===== src/rtl/rover_nav_pkg.sv =====
// Shared types for the rover navigation engine: FSM state encoding and the
// rule that fills the transition table at reset.
package rover_nav_pkg;

    typedef enum logic [1:0] {
        Idle   = 2'd0,
        Move   = 2'd1,
        Arrive = 2'd2
    } nav_state_t;

    // Branch 0 means "stay"; branch c>0 steps c rooms forward around the ring.
    function automatic int unsigned default_next(input int unsigned room,
                                                 input int unsigned cmd,
                                                 input int unsigned num_rooms);
        return (cmd == 0) ? room : (room + cmd) % num_rooms;
    endfunction

endpackage


===== src/rtl/rover_nav_table.sv =====
// Programmable (room, command) -> next-room table: combinational read port,
// range-checked write port with a one-cycle rejection pulse.
module rover_nav_table
    import rover_nav_pkg::*;
#(
    parameter int unsigned NUM_ROOMS = 8,
    parameter int unsigned CMD_W     = 1,
    localparam int unsigned ROOM_W   = $clog2(NUM_ROOMS)
) (
    input  logic              clk,
    input  logic              reset,
    input  logic [ROOM_W-1:0] rd_room,
    input  logic [CMD_W-1:0]  rd_cmd,
    output logic [ROOM_W-1:0] rd_next,
    input  logic              we,
    input  logic [ROOM_W-1:0] wr_room,
    input  logic [CMD_W-1:0]  wr_cmd,
    input  logic [ROOM_W-1:0] wr_next,
    output logic              wr_err
);

    localparam int unsigned     NUM_CMDS   = 2 ** CMD_W;
    localparam logic [ROOM_W:0] ROOM_LIMIT = NUM_ROOMS[ROOM_W:0];

    logic [ROOM_W-1:0] tbl_q [NUM_ROOMS][NUM_CMDS];
    logic              wr_ok;

    assign wr_ok   = ({1'b0, wr_room} < ROOM_LIMIT) && ({1'b0, wr_next} < ROOM_LIMIT);
    // Unused encodings (non power-of-two room count) read back as room 0.
    assign rd_next = ({1'b0, rd_room} < ROOM_LIMIT) ? tbl_q[rd_room][rd_cmd] : '0;

    always_ff @(posedge clk or posedge reset) begin
        if (reset) begin
            for (int unsigned r = 0; r < NUM_ROOMS; r++) begin
                for (int unsigned c = 0; c < NUM_CMDS; c++) begin
                    tbl_q[r][c] <= ROOM_W'(default_next(r, c, NUM_ROOMS));
                end
            end
            wr_err <= 1'b0;
        end else begin
            wr_err <= we && !wr_ok;
            if (we && wr_ok) begin
                tbl_q[wr_room][wr_cmd] <= wr_next;
            end
        end
    end

endmodule


===== src/rtl/rover_nav_engine.sv =====
// Table-driven rover navigation FSM (IDLE/MOVE/ARRIVE) with timed, abortable moves.
// Optional hop odometer is built only when ROVER_ODOMETER_EN is defined.
module rover_nav_engine
    import rover_nav_pkg::*;
#(
    parameter int unsigned NUM_ROOMS   = 8,
    parameter int unsigned CMD_W       = 1,
    parameter int unsigned MOVE_CYCLES = 4,
    parameter int unsigned ODO_W       = 16,
    localparam int unsigned ROOM_W     = $clog2(NUM_ROOMS)
) (
    input  logic              clk,
    input  logic              reset,
    input  logic              cmd_valid,
    output logic              cmd_ready,
    input  logic [CMD_W-1:0]  cmd,
    input  logic              abort,
    input  logic              cfg_we,
    input  logic [ROOM_W-1:0] cfg_room,
    input  logic [CMD_W-1:0]  cfg_cmd,
    input  logic [ROOM_W-1:0] cfg_next,
    output logic              cfg_err,
    output logic [ROOM_W-1:0] cur_room,
    output logic [ROOM_W-1:0] tgt_room,
    output logic              moving,
    output logic              arrived,
    output logic              aborted,
    output logic [ODO_W-1:0]  hop_count
);

    localparam int unsigned CNT_W = $clog2(MOVE_CYCLES + 1);

    nav_state_t        state_q, state_d;
    logic [CNT_W-1:0]  cnt_q, cnt_d;
    logic [ROOM_W-1:0] cur_q, cur_d, tgt_q, tgt_d;
    logic [ROOM_W-1:0] tbl_next;
    logic              aborted_q, aborted_d;

    rover_nav_table #(
        .NUM_ROOMS (NUM_ROOMS),
        .CMD_W     (CMD_W)
    ) u_table (
        .clk     (clk),
        .reset   (reset),
        .rd_room (cur_q),
        .rd_cmd  (cmd),
        .rd_next (tbl_next),
        .we      (cfg_we),
        .wr_room (cfg_room),
        .wr_cmd  (cfg_cmd),
        .wr_next (cfg_next),
        .wr_err  (cfg_err)
    );

    always_comb begin
        state_d   = state_q;
        cnt_d     = cnt_q;
        cur_d     = cur_q;
        tgt_d     = tgt_q;
        aborted_d = 1'b0;
        case (state_q)
            Idle: begin
                if (cmd_valid) begin
                    tgt_d = tbl_next;
                    if (tbl_next == cur_q) begin
                        state_d = Arrive;
                    end else begin
                        state_d = Move;
                        cnt_d   = CNT_W'(MOVE_CYCLES - 1);
                    end
                end
            end
            Move: begin
                // Abort takes priority over a counter that expires in the same cycle.
                if (abort) begin
                    state_d   = Idle;
                    aborted_d = 1'b1;
                end else if (cnt_q == '0) begin
                    state_d = Arrive;
                    cur_d   = tgt_q;
                end else begin
                    cnt_d = cnt_q - CNT_W'(1);
                end
            end
            Arrive: state_d = Idle;
            default: begin
                state_d = Idle;
                cur_d   = '0;
            end
        endcase
    end

    always_ff @(posedge clk or posedge reset) begin
        if (reset) begin
            state_q   <= Idle;
            cnt_q     <= '0;
            cur_q     <= '0;
            tgt_q     <= '0;
            aborted_q <= 1'b0;
        end else begin
            state_q   <= state_d;
            cnt_q     <= cnt_d;
            cur_q     <= cur_d;
            tgt_q     <= tgt_d;
            aborted_q <= aborted_d;
        end
    end

    assign cmd_ready = (state_q == Idle);
    assign moving    = (state_q == Move);
    assign arrived   = (state_q == Arrive);
    assign aborted   = aborted_q;
    assign cur_room  = cur_q;
    assign tgt_room  = tgt_q;

`ifdef ROVER_ODOMETER_EN
    logic [ODO_W-1:0] hop_q;
    logic             hop_inc;

    // Every completed MOVE changes rooms; stays never enter MOVE.
    assign hop_inc = (state_q == Move) && !abort && (cnt_q == '0);

    always_ff @(posedge clk or posedge reset) begin
        if (reset) begin
            hop_q <= '0;
        end else if (hop_inc && (hop_q != '1)) begin
            hop_q <= hop_q + ODO_W'(1);
        end
    end

    assign hop_count = hop_q;
`else
    assign hop_count = '0;
`endif

endmodule


===== config.mk =====
export PLATFORM = asap7
export DESIGN_NAME = rover_nav_engine
export DESIGN_NICKNAME = d
export VERILOG_FILES = /design/src/rtl/rover_nav_pkg.sv /design/src/rtl/rover_nav_table.sv /design/src/rtl/rover_nav_engine.sv
export SDC_FILE = /design/constraint.sdc
export NUM_CORES = 1
export LEC_CHECK = 0
export BUFFER_PORTS_ARGS = -buffer_cell BUFx3_ASAP7_75t_R
export CAP_MARGIN = 20
export CORE_MARGIN = 1.2
export CORE_UTILIZATION = 50
export CORNER = TC
export CTS_BUF_LIST = BUFx8_ASAP7_75t_R
export CTS_CLUSTER_DIAMETER = 20
export DETAILED_ROUTE_END_ITERATION = 12
export GPL_ROUTABILITY_DRIVEN = 0
export GPL_TIMING_DRIVEN = 1
export PLACE_DENSITY = 0.81
export SYNTH_ARGS = -nofsm -noshare
export SYNTH_HDL_FRONTEND = slang
export SYNTH_SLANG_ARGS = --single-unit

===== constraint.sdc =====
# times in ps, capacitances in fF
create_clock -name clk -period 460 [get_ports clk]
set_input_delay 138 -clock clk [delete_from_list [all_inputs] [get_ports clk]]
set_output_delay 138 -clock clk [all_outputs]
set_load 0.5 [all_outputs]

Word-level counts from Yosys, hierarchy flattened
Index checks and enable logic that the tools add are counted. W data, S select, Z words.

$add $sub $neg: 1. Magnitude comparators: 6. Eq/ne operators: 9. Muxes and demuxes: 26. Bitwise gates (word level): 5. Reductions and logical operators: 10.

Operator list (number): $bwmux W48 (1); $mux W3 (10); $bmux W6 S3 (1); $demux W6 S3 (1); $mux W6 (3); $pmux W3 S2 (2); $ge A4 B4 Y1 const B (2); $mux W2 (4); $ne A2 B2 Y1 const B (4); $not A3 Y4 (2); $reduce_and A5 Y1 (1); $ge A2 B2 Y1 const B (2); $lt A4 B1 Y1 const B (1); $not A1 Y2 (2); $pmux W2 S2 (1); $reduce_and A2 Y1 (2); $demux W3 S1 (1); $eq A3 B3 Y1 (1); $logic_not A3 Y1 (1); $ne A3 B2 Y1 const B (1); $reduce_and A3 Y1 (1); $sub A3 B1 Y3 const B (1); $eq A2 B1 Y1 const B (1); $eq A2 B2 Y1 const B (1); 8 further kinds (10).

Flip-flop bits (word level): 60. Output and inout bits: 27. Logic and storage cells: 78.

Depth between registers and ports, before layout
Gate-level depths: netlist of the first run.

Word-level depth: 11. Depth in mapped cells: 9. Gate-level depth less buffers: 7.

Hierarchy
From an unflattened synthesis of the first run, not the netlist that was laid out.

Cells, all modules: 354. Area, all modules: 49.820 um^2.

By module, submodules not included: rover_nav_table (times used 1, cells each 277, area each 39.672 um^2, seq. area each 18.196 um^2); rover_nav_engine (times used 1, cells each 77, area each 10.148 um^2, seq. area each 4.549 um^2).

Least setup slack after synthesis of the first run
No wires, ideal clock.

Path type: input to register. Start point: in cmd. End point: reg cnt_q[2]. Library setup time: 26.3 ps. Arrival time: 308.8 ps. Setup slack: 124.9 ps. Stages: 6. Buffers on the path: 0. Cells stage by stage: INVx1 > AND2x2 > AO31x2 > OR5x1 > OA31x2 > AOI21x1.

Longest elaborated chain between the ends: 7.

RTL lines: start: declaration (line rover_nav_engine.sv:16) `input logic [CMD_W-1:0] cmd,`; $not A1 Y2 (implied by the code) (line rover_nav_table.sv:30) `assign rd_next = ({1'b0, rd_room} < ROOM_LIMIT) ? tbl_q[rd_room][rd_cmd] : '0;`; $mux W3 (implied by the code) (3 in series) (line rover_nav_table.sv:30); $eq A3 B3 Y1 (line rover_nav_engine.sv:65) `if (tbl_next == cur_q) begin`; $ne A2 B2 Y1 (no line); $reduce_and A5 Y1 (no line); end signal: assignment (line rover_nav_engine.sv:102) `cnt_q <= cnt_d;`; end: declaration (line rover_nav_engine.sv:34) `logic [CNT_W-1:0] cnt_q, cnt_d;`.

Every way passes these cells. The select of a mux whose other input is x is not followed. A chain may end at the register's enable or synchronous reset.

Worst setup path in the final report of the first run
Start point: reg cur_q[0] (netlist: cur_room[0]). End point: out cur_room[0].

RTL lines: start: declaration (line rover_nav_engine.sv:35) `logic [ROOM_W-1:0] cur_q, cur_d, tgt_q, tgt_d;`; start signal: assignment (line rover_nav_engine.sv:103) `cur_q <= cur_d;`; end: declaration (line rover_nav_engine.sv:23) `output logic [ROOM_W-1:0] cur_room,`.

No word-level cell between the ends.

==> reports/metrics.csv, run 1 <==
stage,metric,value,unit
worst_setup_path,WP data arrival,251,ps
sta,count of final hold-check violations,0,
yosys,Synth cell types,30,
worst_setup_path,CP dominant cell by count,BUFx3,
min_path,worst hold endpoint,cnt_q[2]$_DFFE_PP0P_,
sta,Max Clock Skew,3.38,ps
yosys,"top cells by area, synth","DFFASRHQNx1 44%, OA21x2 10%, NAND2x1 10%",
worst_setup_path,Critical Path Source Type,flip-flop,
grt,first-pass GRT wire length,1.59,mm
cts,post_cts resized,0,
pwr,clock power share,0.205,
sta,crit path time final,389,ps
detailed_routing,WL per Instance,1.83,um
pwr,sw frac,0.354,
detailed_routing,# DRC,0,
yosys,"Seq/Total Area, Yosys",0.444,
pwr,share of power burned in registers,0.363,
worst_setup_path,R2R depth,8,
sta,Setup TNS,0,ps
cts,postcts setup bufs,0,
floorplanning,Top Ports,40,
worst_setup_path,Slowest Stage Delay on Critical Path,56,ps
min_path,Hold Path Stages,1,
worst_setup_path,Crit Path Max Fanout,29,
floorplanning,die outline area,157,um^2
min_path,Hold Path Origin,cnt_q[2]$_DFFE_PP0P_,
run_status,outcome,finished clean,
layout,Multi-input gate area,24.6,um^2
layout,Layout Nets,457,
detailed_routing,WL M4,95,um
sta,Tcrit/Tclk final,0.846,
yosys,share of the synthesized area in the top cell type,0.444,
worst_setup_path,worst-path cell chain,BUFx3 > INVx2 > BUFx3,
worst_setup_path,WP data required,322,ps
detailed_routing,DR pass1 iterations,3,
pwr,switching power,225,uW
sta,Final setup viols,0,
sta,Final WS setup,70.9,ps
worst_setup_path,R2R Path End,cnt_q[2]$_DFFE_PP0P_,
yosys,largest area contributor in the netlist,DFFASRHQNx1,
detailed_routing,Top Layer Used,M5,
sta,RSZ-0062 raised after global routing,false,
cts,clk root buf,BUFx8,
worst_setup_path,critical path class,flip-flop to output pin,
detailed_routing,antenna-violating nets left,0,
yosys,predominant post-synthesis flop cell,DFFASRHQNx1,
pwr,Max VDD drop,0.00378,V
floorplanning,Die W,12.5,um
pwr,LEAKAGE,0.0390,uW
cts,CTS tree,done,
detailed_routing,routed wl M3,473,um
detailed_routing,WL final,952,um
worst_setup_path,CP Buf/Inv Count,3,
worst_setup_path,Crit path max-delay family,buffers and inverters,
worst_setup_path,Worst path slowest cell,DFFASRHQNx1,
yosys,number of synthesis warnings,1,
cts,H-tree lvl count,3,
detailed_routing,vias per cell,6.69,
worst_setup_path,Critical Path Start,cur_room[0]$_DFFE_PP0P_,
sta,Slew HR,0.642,
cts,# clock sinks,60,
pwr,cell internal pwr,410,uW
cts,Skew-Pair Late Insertion Delay,53,ps
sta,max frequency,2570,MHz
cts,post-cts hold buffer count,0,
yosys,Post-Synthesis Cells,366,
placement,Final HPWL DP,716,um
grt,grt total ovfl,0,
worst_setup_path,RR Startpoint,cur_room[0]$_DFFE_PP0P_,
flow_run,Max-Cap Viols,0,
layout,final antenna diode count,0,
cts,"CTS clk-pin slew, worst paths",15,ps
yosys,Post-synth ARST share,1.00,
floorplanning,area of the core,97.6,um^2
min_path,Worst Hold Class,flip-flop to flip-flop,
yosys,mapped cell area,51.2,um^2
detailed_routing,drt initial violations,77,
layout,register area,22.7,um^2
layout,fillers,495,
grt,pin count of the biggest net entering global routing,40,
cts,deepest clock path buffer count,2,
worst_setup_path,flop2flop setup slack,80,ps
placement,IO Port Bufs,22,
floorplanning,Rows,36,
sta,Max Slew Vio Count,0,
worst_setup_path,crit end category,output pin,
yosys,Mean Syn Cell Area,0.140,um^2
floorplanning,Die H,12.5,um
grt,total track usage,0.0789,
layout,layout cell share with drive strength beyond 1,0.301,
pwr,Gate power share,0.432,
placement,Placement Setup Slack,74.5,ps
floorplanning,Initial Utilization,0.524,
yosys,"FF+latch count, synth",60,
detailed_routing,WL M2,357,um
layout,Area Overhead vs Synth,13.6,%
detailed_routing,total number of vias,3484,
grt,vias in the first global route,3305,
pwr,Power Dens Cells,10900,mW/mm^2
cts,TritonCTS Buffers,9,
sta,Worst-Margin Slew,115,ps
[final cells by class]
type                       count  area share
clock buffer                   9      0.0271
tie                           77      0.0579
inverter                      24      0.0191
timing repair buffer          24      0.0381
sequential                    60       0.391
tap                           72      0.0361
clock inverter                 7     0.00727
multi-input combinational    248       0.423
[metal layers]
| layer | GRT usage | up-vias |
|---|---|---|
| M2 | 0.181 | 1936 |
| M6 | 0 | 0 |
| M4 | 0.0233 | 25 |
| M5 | 0.0211 | 0 |
| M7 | 0 | - |
| M3 | 0.160 | 207 |
| M1 | - | 1316 |
[kinds of logic (layout without fill, tap and decap cells)]
logic type	count (synthesis)	count (layout)	synth area share
buffers and inverters	56	64	0.0729
and+or+nand+nor	136	136	0.243
AOI/OAI and AO/OA	112	112	0.238
other	2	77	0.00171
DFF	60	60	0.444
[synth_stat cells (2+ instances only)]
master	instances
NAND2x1	60
AOI22x1	5
AO21x1	31
OA21x2	52
OR4x1	11
AND2x2	28
AOI211x1	2
AND2x4	2
BUFx2	27
BUFx3	3
OA31x2	3
OR3x1	16
INVx1	21
OA211x2	6
DFFASRHQNx1	60
AOI21x1	4
NOR3x1	3
AO22x1	7
INVx2	3
NOR2x1	3
AND3x1	10
[cell usage in the layout (no fill, tap or decap), types with 2 or more instances in the layout]
cell / instances
OA31x2: 3
NOR3x1: 3
OR3x1: 16
OA21x2: 52
AOI211x1: 2
BUFx8: 9
DFFASRHQNx1: 60
OA211x2: 6
AOI22x1: 5
BUFx3: 23
NAND2x1: 60
OR4x1: 11
TIELOx1: 17
INVx1: 22
INVx2: 7
AOI21x1: 4
AND3x1: 10
AND2x2: 28
TIEHIx1: 60
AO22x1: 7
NOR2x1: 3
AND2x4: 2
AO21x1: 31
[state kept, by name (all words and copies together), names as in the netlist]
register / count
u_table.tbl_q: 48
cnt_q: 3
aborted: 1
state_q: 2
tgt_room: 3
cur_room: 3
[power by group through the flow]
stage	clock, uW	combinational, uW	sequential [uW]
after global routing	136	289	233
after global placement	0	269	233
final	130	274	231
after detailed placement	0	273	233
after CTS	131	274	230
after floorplan	0	255	223
[per-stage QoR]
stage | utilization | hold slack, ps | std cells | power, uW | cell area [um^2]
after CTS | 0.596 | 56.5 | 521 | 635 | 58.2
after floorplan | - | 53.1 | 441 | 478 | 54.5
final | 0.596 | 56.7 | 521 | 635 | 58.2
after global routing | 0.596 | 57.3 | 521 | 658 | 58.2
after global placement | 0.575 | 55.2 | 505 | 502 | 56.2
after detailed placement | 0.575 | 56.7 | 505 | 507 | 56.2
[how the worst max path moves through the flow]
stage | slack, ps | endpoint | cells after the start
floorplan | 52 | u_table.tbl_q[10]$_DFFE_PP1P_ | 1
global placement | 81 | cnt_q[2]$_DFFE_PP0P_ | 7
detailed placement | 75 | cnt_q[2]$_DFFE_PP0P_ | 7
CTS | 75 | cur_room[0] | 3
global route | 62 | cur_room[0] | 3
finish | 71 | cur_room[0] | 3
[worst reg2reg max path, stage by stage (launching register included)]
cell and delay (ps):
DFFASRHQNx1 56, BUFx3 43, INVx2 63, AO21x1 40
AOI22x1 26, AOI211x1 30, OR5x1 57, OA31x2 34
AOI21x1 13
No activity file was read; power rests on OpenSTA's default activity.
==> inputs of run 2 (changes only) <==
==> constraint.sdc (replaced) <==
# times in ps, capacitances in fF
create_clock -name clk -period 360 [get_ports clk]
set_input_delay 108 -clock clk [delete_from_list [all_inputs] [get_ports clk]]
set_output_delay 108 -clock clk [all_outputs]
set_load 0.5 [all_outputs]
==> run 2 against run 1 <==
- setup slack got worse by 53 ps
- routed wire length increased by 1.7%
- clock power increased by 44%
- sequential share of layout area decreased by 0.58 points
- critical endpoint is now moving
- cell count increased by 1.2%
==> reports/metrics.csv, run 2 (synthesis gave the netlist of run 1 again) <==
stage,metric,value,unit,change
floorplanning,area of the core,97.6,um^2,unchanged
worst_setup_path,worst-path cell chain,INVx1 > NAND2x1 > INVx1 > BUFx3,,
cts,post-cts hold buffer count,0,,unchanged
grt,total track usage,0.0798,,+0.000862
sta,Worst-Margin Slew,101,ps,-13.7 ps
floorplanning,Die H,12.5,um,unchanged
placement,Final HPWL DP,730,um,+1.9%
sta,Max Clock Skew,2.71,ps,-0.663 ps
pwr,LEAKAGE,0.0403,uW,+3.3%
min_path,Worst Hold Class,flip-flop to flip-flop,,
cts,# clock sinks,60,,unchanged
detailed_routing,WL M2,362,um,+1.4%
worst_setup_path,critical path class,flip-flop to output pin,,
floorplanning,Rows,36,,unchanged
detailed_routing,antenna-violating nets left,0,,unchanged
worst_setup_path,CP dominant cell by count,INVx1,,
flow_run,Max-Cap Viols,0,,unchanged
layout,fillers,544,,+9.9%
worst_setup_path,Slowest Stage Delay on Critical Path,71,ps,+15 ps
layout,Layout Nets,464,,+1.5%
worst_setup_path,Crit Path Max Fanout,5,,-83%
placement,Placement Setup Slack,21.1,ps,-53.4 ps
detailed_routing,WL M4,84,um,-12%
sta,Max Slew Vio Count,0,,unchanged
pwr,Max VDD drop,0.00451,V,+19%
layout,max reg flops,48,,unchanged
layout,register area,22.7,um^2,unchanged
detailed_routing,DR pass1 iterations,4,,+1
pwr,Power Dens Cells,14300,mW/mm^2,+31%
sta,RSZ-0062 raised after global routing,false,,
sta,Final WS setup,18.2,ps,-52.7 ps
layout,Area Overhead vs Synth,15.3,%,
layout,final antenna diode count,0,,unchanged
sta,Tcrit/Tclk final,0.949,,
detailed_routing,WL final,968,um,+1.7%
worst_setup_path,WP data arrival,234,ps,-17 ps
layout,register name with the most flops,u_table.tbl_q,,
sta,max frequency,2930,MHz,
detailed_routing,routed wl M3,482,um,+1.9%
cts,CTS tree,done,,
detailed_routing,total number of vias,3529,,+1.3%
detailed_routing,WL per Instance,1.84,um,+0.52%
cts,deepest clock path buffer count,2,,unchanged
floorplanning,Die W,12.5,um,unchanged
grt,first-pass GRT wire length,1.60,mm,+0.88%
grt,grt total ovfl,0,,unchanged
cts,post_cts resized,0,,unchanged
detailed_routing,vias per cell,6.70,,+0.14%
sta,count of final hold-check violations,0,,unchanged
grt,vias in the first global route,3309,,+0.12%
worst_setup_path,WP data required,252,ps,-70 ps
cts,Skew-Pair Late Insertion Delay,52,ps,about the same
sta,Slew HR,0.685,,+0.0429
worst_setup_path,crit end category,output pin,,
floorplanning,Initial Utilization,0.524,,unchanged
layout,most frequent cells in the layout,"60 x NAND2x1, 60 x DFFASRHQNx1, 60 x TIEHIx1",,
cts,postcts setup bufs,0,,unchanged
cts,TritonCTS Buffers,9,,unchanged
cts,H-tree lvl count,3,,unchanged
detailed_routing,# DRC,0,,unchanged
worst_setup_path,Critical Path Source Type,flip-flop,,
sta,Final setup viols,0,,unchanged
detailed_routing,drt initial violations,107,,+39%
floorplanning,Top Ports,40,,unchanged
sta,Setup TNS,0,ps,unchanged
layout,Multi-input gate area,24.6,um^2,unchanged
cts,clk root buf,BUFx8,,
sta,crit path time final,342,ps,
grt,pin count of the biggest net entering global routing,28,,-30%
floorplanning,die outline area,157,um^2,unchanged
layout,layout cell share with drive strength beyond 1,0.310,,+0.00922
pwr,post-layout power,842,uW,+33%
run_status,outcome,finished clean,,
cts,"CTS clk-pin slew, worst paths",14,ps,-2 ps
placement,IO Port Bufs,22,,unchanged
worst_setup_path,Worst path slowest cell,DFFASRHQNx1,,
==> run 2: changes by cell type in the layout (fill, tap and decap cells not counted), sizes merged <==
cell / before / now
BUF: 33 / 43
INV: 31 / 27
==> run 2: per-layer routing <==
| metal | track usage | part of all wire |
|---|---|---|
| M4 | 0.0202 | 0.087 |
| M2 | 0.184 | 0.37 |
| M3 | 0.158 | 0.50 |
| M5 | 0.0299 | 0.040 |
| M6 | 0 | 0 |
| M7 | 0 | 0 |
==> run 2: power by group <==
group	total (uW)	leakage, uW	switching [uW]	internal, uW
Clock	187	0.00299	72.4	114
Combinational	363	0.0260	170	193
Sequential	293	0.0113	43.2	249
==> run 2: cell type report <==
cell class,count,area share
multi-input combinational,248,0.417
clock buffer,12,0.0356
timing repair buffer,31,0.0479
tap,72,0.0356
clock inverter,3,0.00272
sequential,60,0.385
tie,77,0.0571
inverter,24,0.0188
==> run 2: worst paths after layout <==
path | endpoint | start | slack [ps] | cells after the start
max in group asynchronous | u_table.tbl_q[39]$_DFFE_PP1P_ | reset | 185 | 3
setup reg to reg | cnt_q[0]$_DFFE_PP0P_ | cur_room[0]$_DFFE_PP0P_ | 22 | 8
setup / recovery | moving | state_q[0]$_DFFE_PP0P_ | 18 | 4
hold / removal | cnt_q[2]$_DFFE_PP0P_ | cnt_q[2]$_DFFE_PP0P_ | 55 | 1
min in group asynchronous | u_table.tbl_q[1]$_DFFE_PP0P_ | reset | 74 | 2
hold reg to reg | cnt_q[2]$_DFFE_PP0P_ | cnt_q[2]$_DFFE_PP0P_ | 55 | 1
==> run 2: critical path, delay by kind of cell (launching register included) <==
kind | cells | cell delay [ps]
buffers and inverters | 3 | 82
flip-flops | 1 | 71
AND/OR/NAND/NOR | 1 | 28
==> run 2: stage by stage <==
step           utilization  instance area [um^2]  hold WS [ps]  cells
6_report             0.605                  59.0          55.5    527
5_1_grt              0.605                  59.0          58.9    527
4_1_cts              0.603                  58.9          56.4    525
3_5_place_dp         0.580                  56.6          56.6    510
3_3_place_gp         0.580                  56.6          55.6    510
2_1_floorplan            -                  54.5          53.1    441
==> inputs of run 3 (changes only) <==
--- a/config.mk
+++ b/config.mk
@@ -18,4 +18,6 @@
 export PLACE_DENSITY = 0.81
 export SYNTH_ARGS = -nofsm -noshare
 export SYNTH_HDL_FRONTEND = slang
+export SYNTH_HIERARCHICAL = 1
+export SYNTH_MINIMUM_KEEP_SIZE = 0
 export SYNTH_SLANG_ARGS = --single-unit
==> run 3 against run 2 <==
- flip-flop and latch count did not move
- combinational power rose by 2%
- power fell by 0.42%
- routed wire length fell by 7.1%
- global-route usage fell by 0.49 points
- die area fell by 2.2%
==> reports/metrics.csv, run 3 <==
stage,metric,value,unit,change
min_path,Worst Hold Class,flip-flop to flip-flop,,
pwr,Max VDD drop,0.00699,V,+55%
worst_setup_path,Crit path max-delay family,compound AO/OA/AOI/OAI gates,,
cts,clk root buf,BUFx8,,
floorplanning,die outline area,153,um^2,-2.2%
worst_setup_path,CP Buf/Inv Count,2,,-1
yosys,Post-synth top cells,"78 x NAND2x1, 60 x DFFASRHQNx1, 54 x OA21x2",,
detailed_routing,# DRC,0,,unchanged
cts,H-tree lvl count,3,,unchanged
floorplanning,Die H,12.4,um,-1.1%
sta,Max Clock Skew,4.15,ps,+1.43 ps
cts,# clock sinks,60,,unchanged
yosys,largest area contributor in the netlist,DFFASRHQNx1,,
cts,Skew-Pair Late Insertion Delay,54,ps,about the same
yosys,"Seq/Total Area, Yosys",0.457,,+0.0122
worst_setup_path,crit end category,flip-flop,,
yosys,mapped cell area,49.8,um^2,-2.7%
detailed_routing,WL per Instance,1.76,um,-4.0%
yosys,Post-Synthesis Cells,354,,-3.3%
worst_setup_path,critical path class,flip-flop to flip-flop,,
placement,IO Port Bufs,22,,unchanged
sta,Setup TNS,0,ps,unchanged
yosys,"FF+latch count, synth",60,,unchanged
sta,Tcrit/Tclk final,0.994,,+0.0449
layout,"commonest non-fill, non-tap cell in the layout",NAND2x1,,
grt,grt total ovfl,0,,unchanged
sta,count of final hold-check violations,0,,unchanged
yosys,xor/xnor share of the synthesized area,0.0135,,+0.0135
sta,RSZ-0062 raised after global routing,true,,
yosys,number of synthesis warnings,33,,+32
detailed_routing,drt initial violations,68,,-36%
sta,Worst-Margin Slew,105,ps,+4.11 ps
detailed_routing,DR pass1 iterations,4,,unchanged
detailed_routing,vias per cell,6.53,,-2.5%
yosys,predominant post-synthesis flop cell,DFFASRHQNx1,,
grt,vias in the first global route,3085,,-6.8%
sta,max frequency,2790,MHz,-4.5%
cts,"CTS clk-pin slew, worst paths",15,ps,about the same
floorplanning,Die W,12.4,um,-1.1%
layout,layout cell share with drive strength beyond 1,0.352,,+0.0417
layout,most frequent cells in the layout,"78 x NAND2x1, 60 x DFFASRHQNx1, 60 x TIEHIx1",,
yosys,share of the synthesized area in the top cell type,0.457,,+0.0122
worst_setup_path,Worst path slowest cell,DFFASRHQNx1,,
layout,Area Overhead vs Synth,13.8,%,
cts,deepest clock path buffer count,2,,unchanged
pwr,LEAKAGE,0.0380,uW,-5.6%
cts,postcts setup bufs,0,,unchanged
cts,CTS tree,done,,
yosys,Synth cell types,34,,+13%
detailed_routing,antenna-violating nets left,0,,unchanged
floorplanning,area of the core,96.6,um^2,-1.1%
floorplanning,Initial Utilization,0.516,,-0.00848
floorplanning,Rows,36,,unchanged
floorplanning,Top Ports,40,,unchanged
sta,Max Slew Vio Count,0,,unchanged
yosys,simple-gate share of the synthesized area,0.208,,-0.0352
grt,first-pass GRT wire length,1.48,mm,-7.5%
flow_run,Max-Cap Viols,0,,unchanged
detailed_routing,total number of vias,3329,,-5.7%
worst_setup_path,WP data arrival,393,ps,+160 ps
cts,TritonCTS Buffers,9,,unchanged
yosys,Post-synth ARST share,1.00,,unchanged
layout,final antenna diode count,0,,unchanged
placement,Final HPWL DP,672,um,-7.9%
layout,max reg flops,48,,unchanged
detailed_routing,WL final,899,um,-7.1%
cts,post-cts hold buffer count,0,,unchanged
worst_setup_path,Crit Path Max Fanout,16,,+11
layout,Layout Nets,446,,-3.9%
yosys,"top cells by area, synth","DFFASRHQNx1 46%, NAND2x1 14%, OA21x2 11%",,
sta,Final WS setup,2.04,ps,-16.2 ps
worst_setup_path,Slowest Stage Delay on Critical Path,65,ps,-5 ps
worst_setup_path,Critical Path Source Type,flip-flop,,
pwr,post-layout power,839,uW,-0.42%
yosys,most frequent cell after synthesis,NAND2x1,,
sta,Slew HR,0.672,,-0.0128
layout,register name with the most flops,u_table/tbl_q,,
yosys,combinational family with the most area after synthesis,compound AO/OA/AOI/OAI gates,,
grt,pin count of the biggest net entering global routing,37,,+32%
yosys,compound-cell area share of the yosys netlist,0.208,,-0.0297
yosys,adder-cell share of the synthesized area,0,,unchanged
run_status,outcome,finished clean,,
sta,Final setup viols,0,,unchanged
yosys,Mean Syn Cell Area,0.141,um^2,+0.62%
placement,Placement Setup Slack,5.86,ps,-15.2 ps
pwr,Power Dens Cells,14800,mW/mm^2,+3.6%
cts,post_cts resized,0,,unchanged
grt,total track usage,0.0749,,-0.00486
worst_setup_path,worst-path cell chain,INVx2 > BUFx6f > NAND2x1 > OA211x2 > OA33x2 > AND2x4 > XOR2x2 > AND4x2 > OR5x1 > OA21x2,,
sta,crit path time final,358,ps,+16.2 ps
worst_setup_path,WP data required,395,ps,+143 ps
sta,Worst Hold Margin,54.7,ps,-0.748 ps
-- run 3: changes by cell type in the layout (fill, tap and decap cells not counted), sizes merged, moves of 8 or more --
| cell | delta |
|---|---|
| OA211 | +18 |
| OR3 | -13 |
| NAND2 | +19 |
| AND2 | -23 |
| AO21 | -28 |
| AND3 | -8 |
| INV | +25 |
-- run 3: logic make-up after synthesis --
logic type,Yosys count
other,4
and+or+nand+nor,110
buffers and inverters,82
DFF,60
AOI/OAI and AO/OA,94
xor gates and xnor gates,4
-- run 3: layer usage --
metal,track usage,wire length [um]
M7,0,0
M6,0,0
M5,0.0222,30
M4,0.0212,83
M3,0.153,451
M2,0.170,334
-- run 3: worst paths after layout --
kind / from / end / slack (ps) / cells after the start
max: cur_room[1]$_DFFE_PP0P_ / cnt_q[1]$_DFFE_PP0P_ / 2 / 10
min: cnt_q[2]$_DFFE_PP0P_ / cnt_q[2]$_DFFE_PP0P_ / 55 / 1
max reg2reg: cur_room[1]$_DFFE_PP0P_ / cnt_q[1]$_DFFE_PP0P_ / 2 / 10
min reg2reg: cnt_q[2]$_DFFE_PP0P_ / cnt_q[2]$_DFFE_PP0P_ / 55 / 1
max in group asynchronous: reset / u_table/tbl_q[28]$_DFFE_PP1P_ / 184 / 3
min in group asynchronous: reset / u_table/tbl_q[24]$_DFFE_PP0P_ / 66 / 2
-- run 3: power by group --
| part | internal (uW) | leakage [uW] | total [uW] | switching, uW |
|---|---|---|---|---|
| Combinational | 208 | 0.0239 | 370 | 162 |
| Clock | 98.1 | 0.00272 | 174 | 75.5 |
| Sequential | 253 | 0.0114 | 295 | 42.5 |
-- run 3: per-stage QoR --
stage               instance area [um^2]  utilization  instances
floorplan                           53.0            -        427
global placement                    54.6        0.565        494
detailed placement                  54.6        0.565        494
CTS                                 56.7        0.587        510
global route                        56.7        0.587        510
finish                              56.7        0.587        510
-- run 3: layout make-up --
class	count	area, um^2
repair buffers	31	2.89
flip-flops and latches	60	22.7
well taps	72	2.10
clock inverters	6	0.365
fillers	493	39.9
tie cells	77	3.37
multi-input cells	208	21.4
inverters	46	2.10
clock buffers	10	1.75
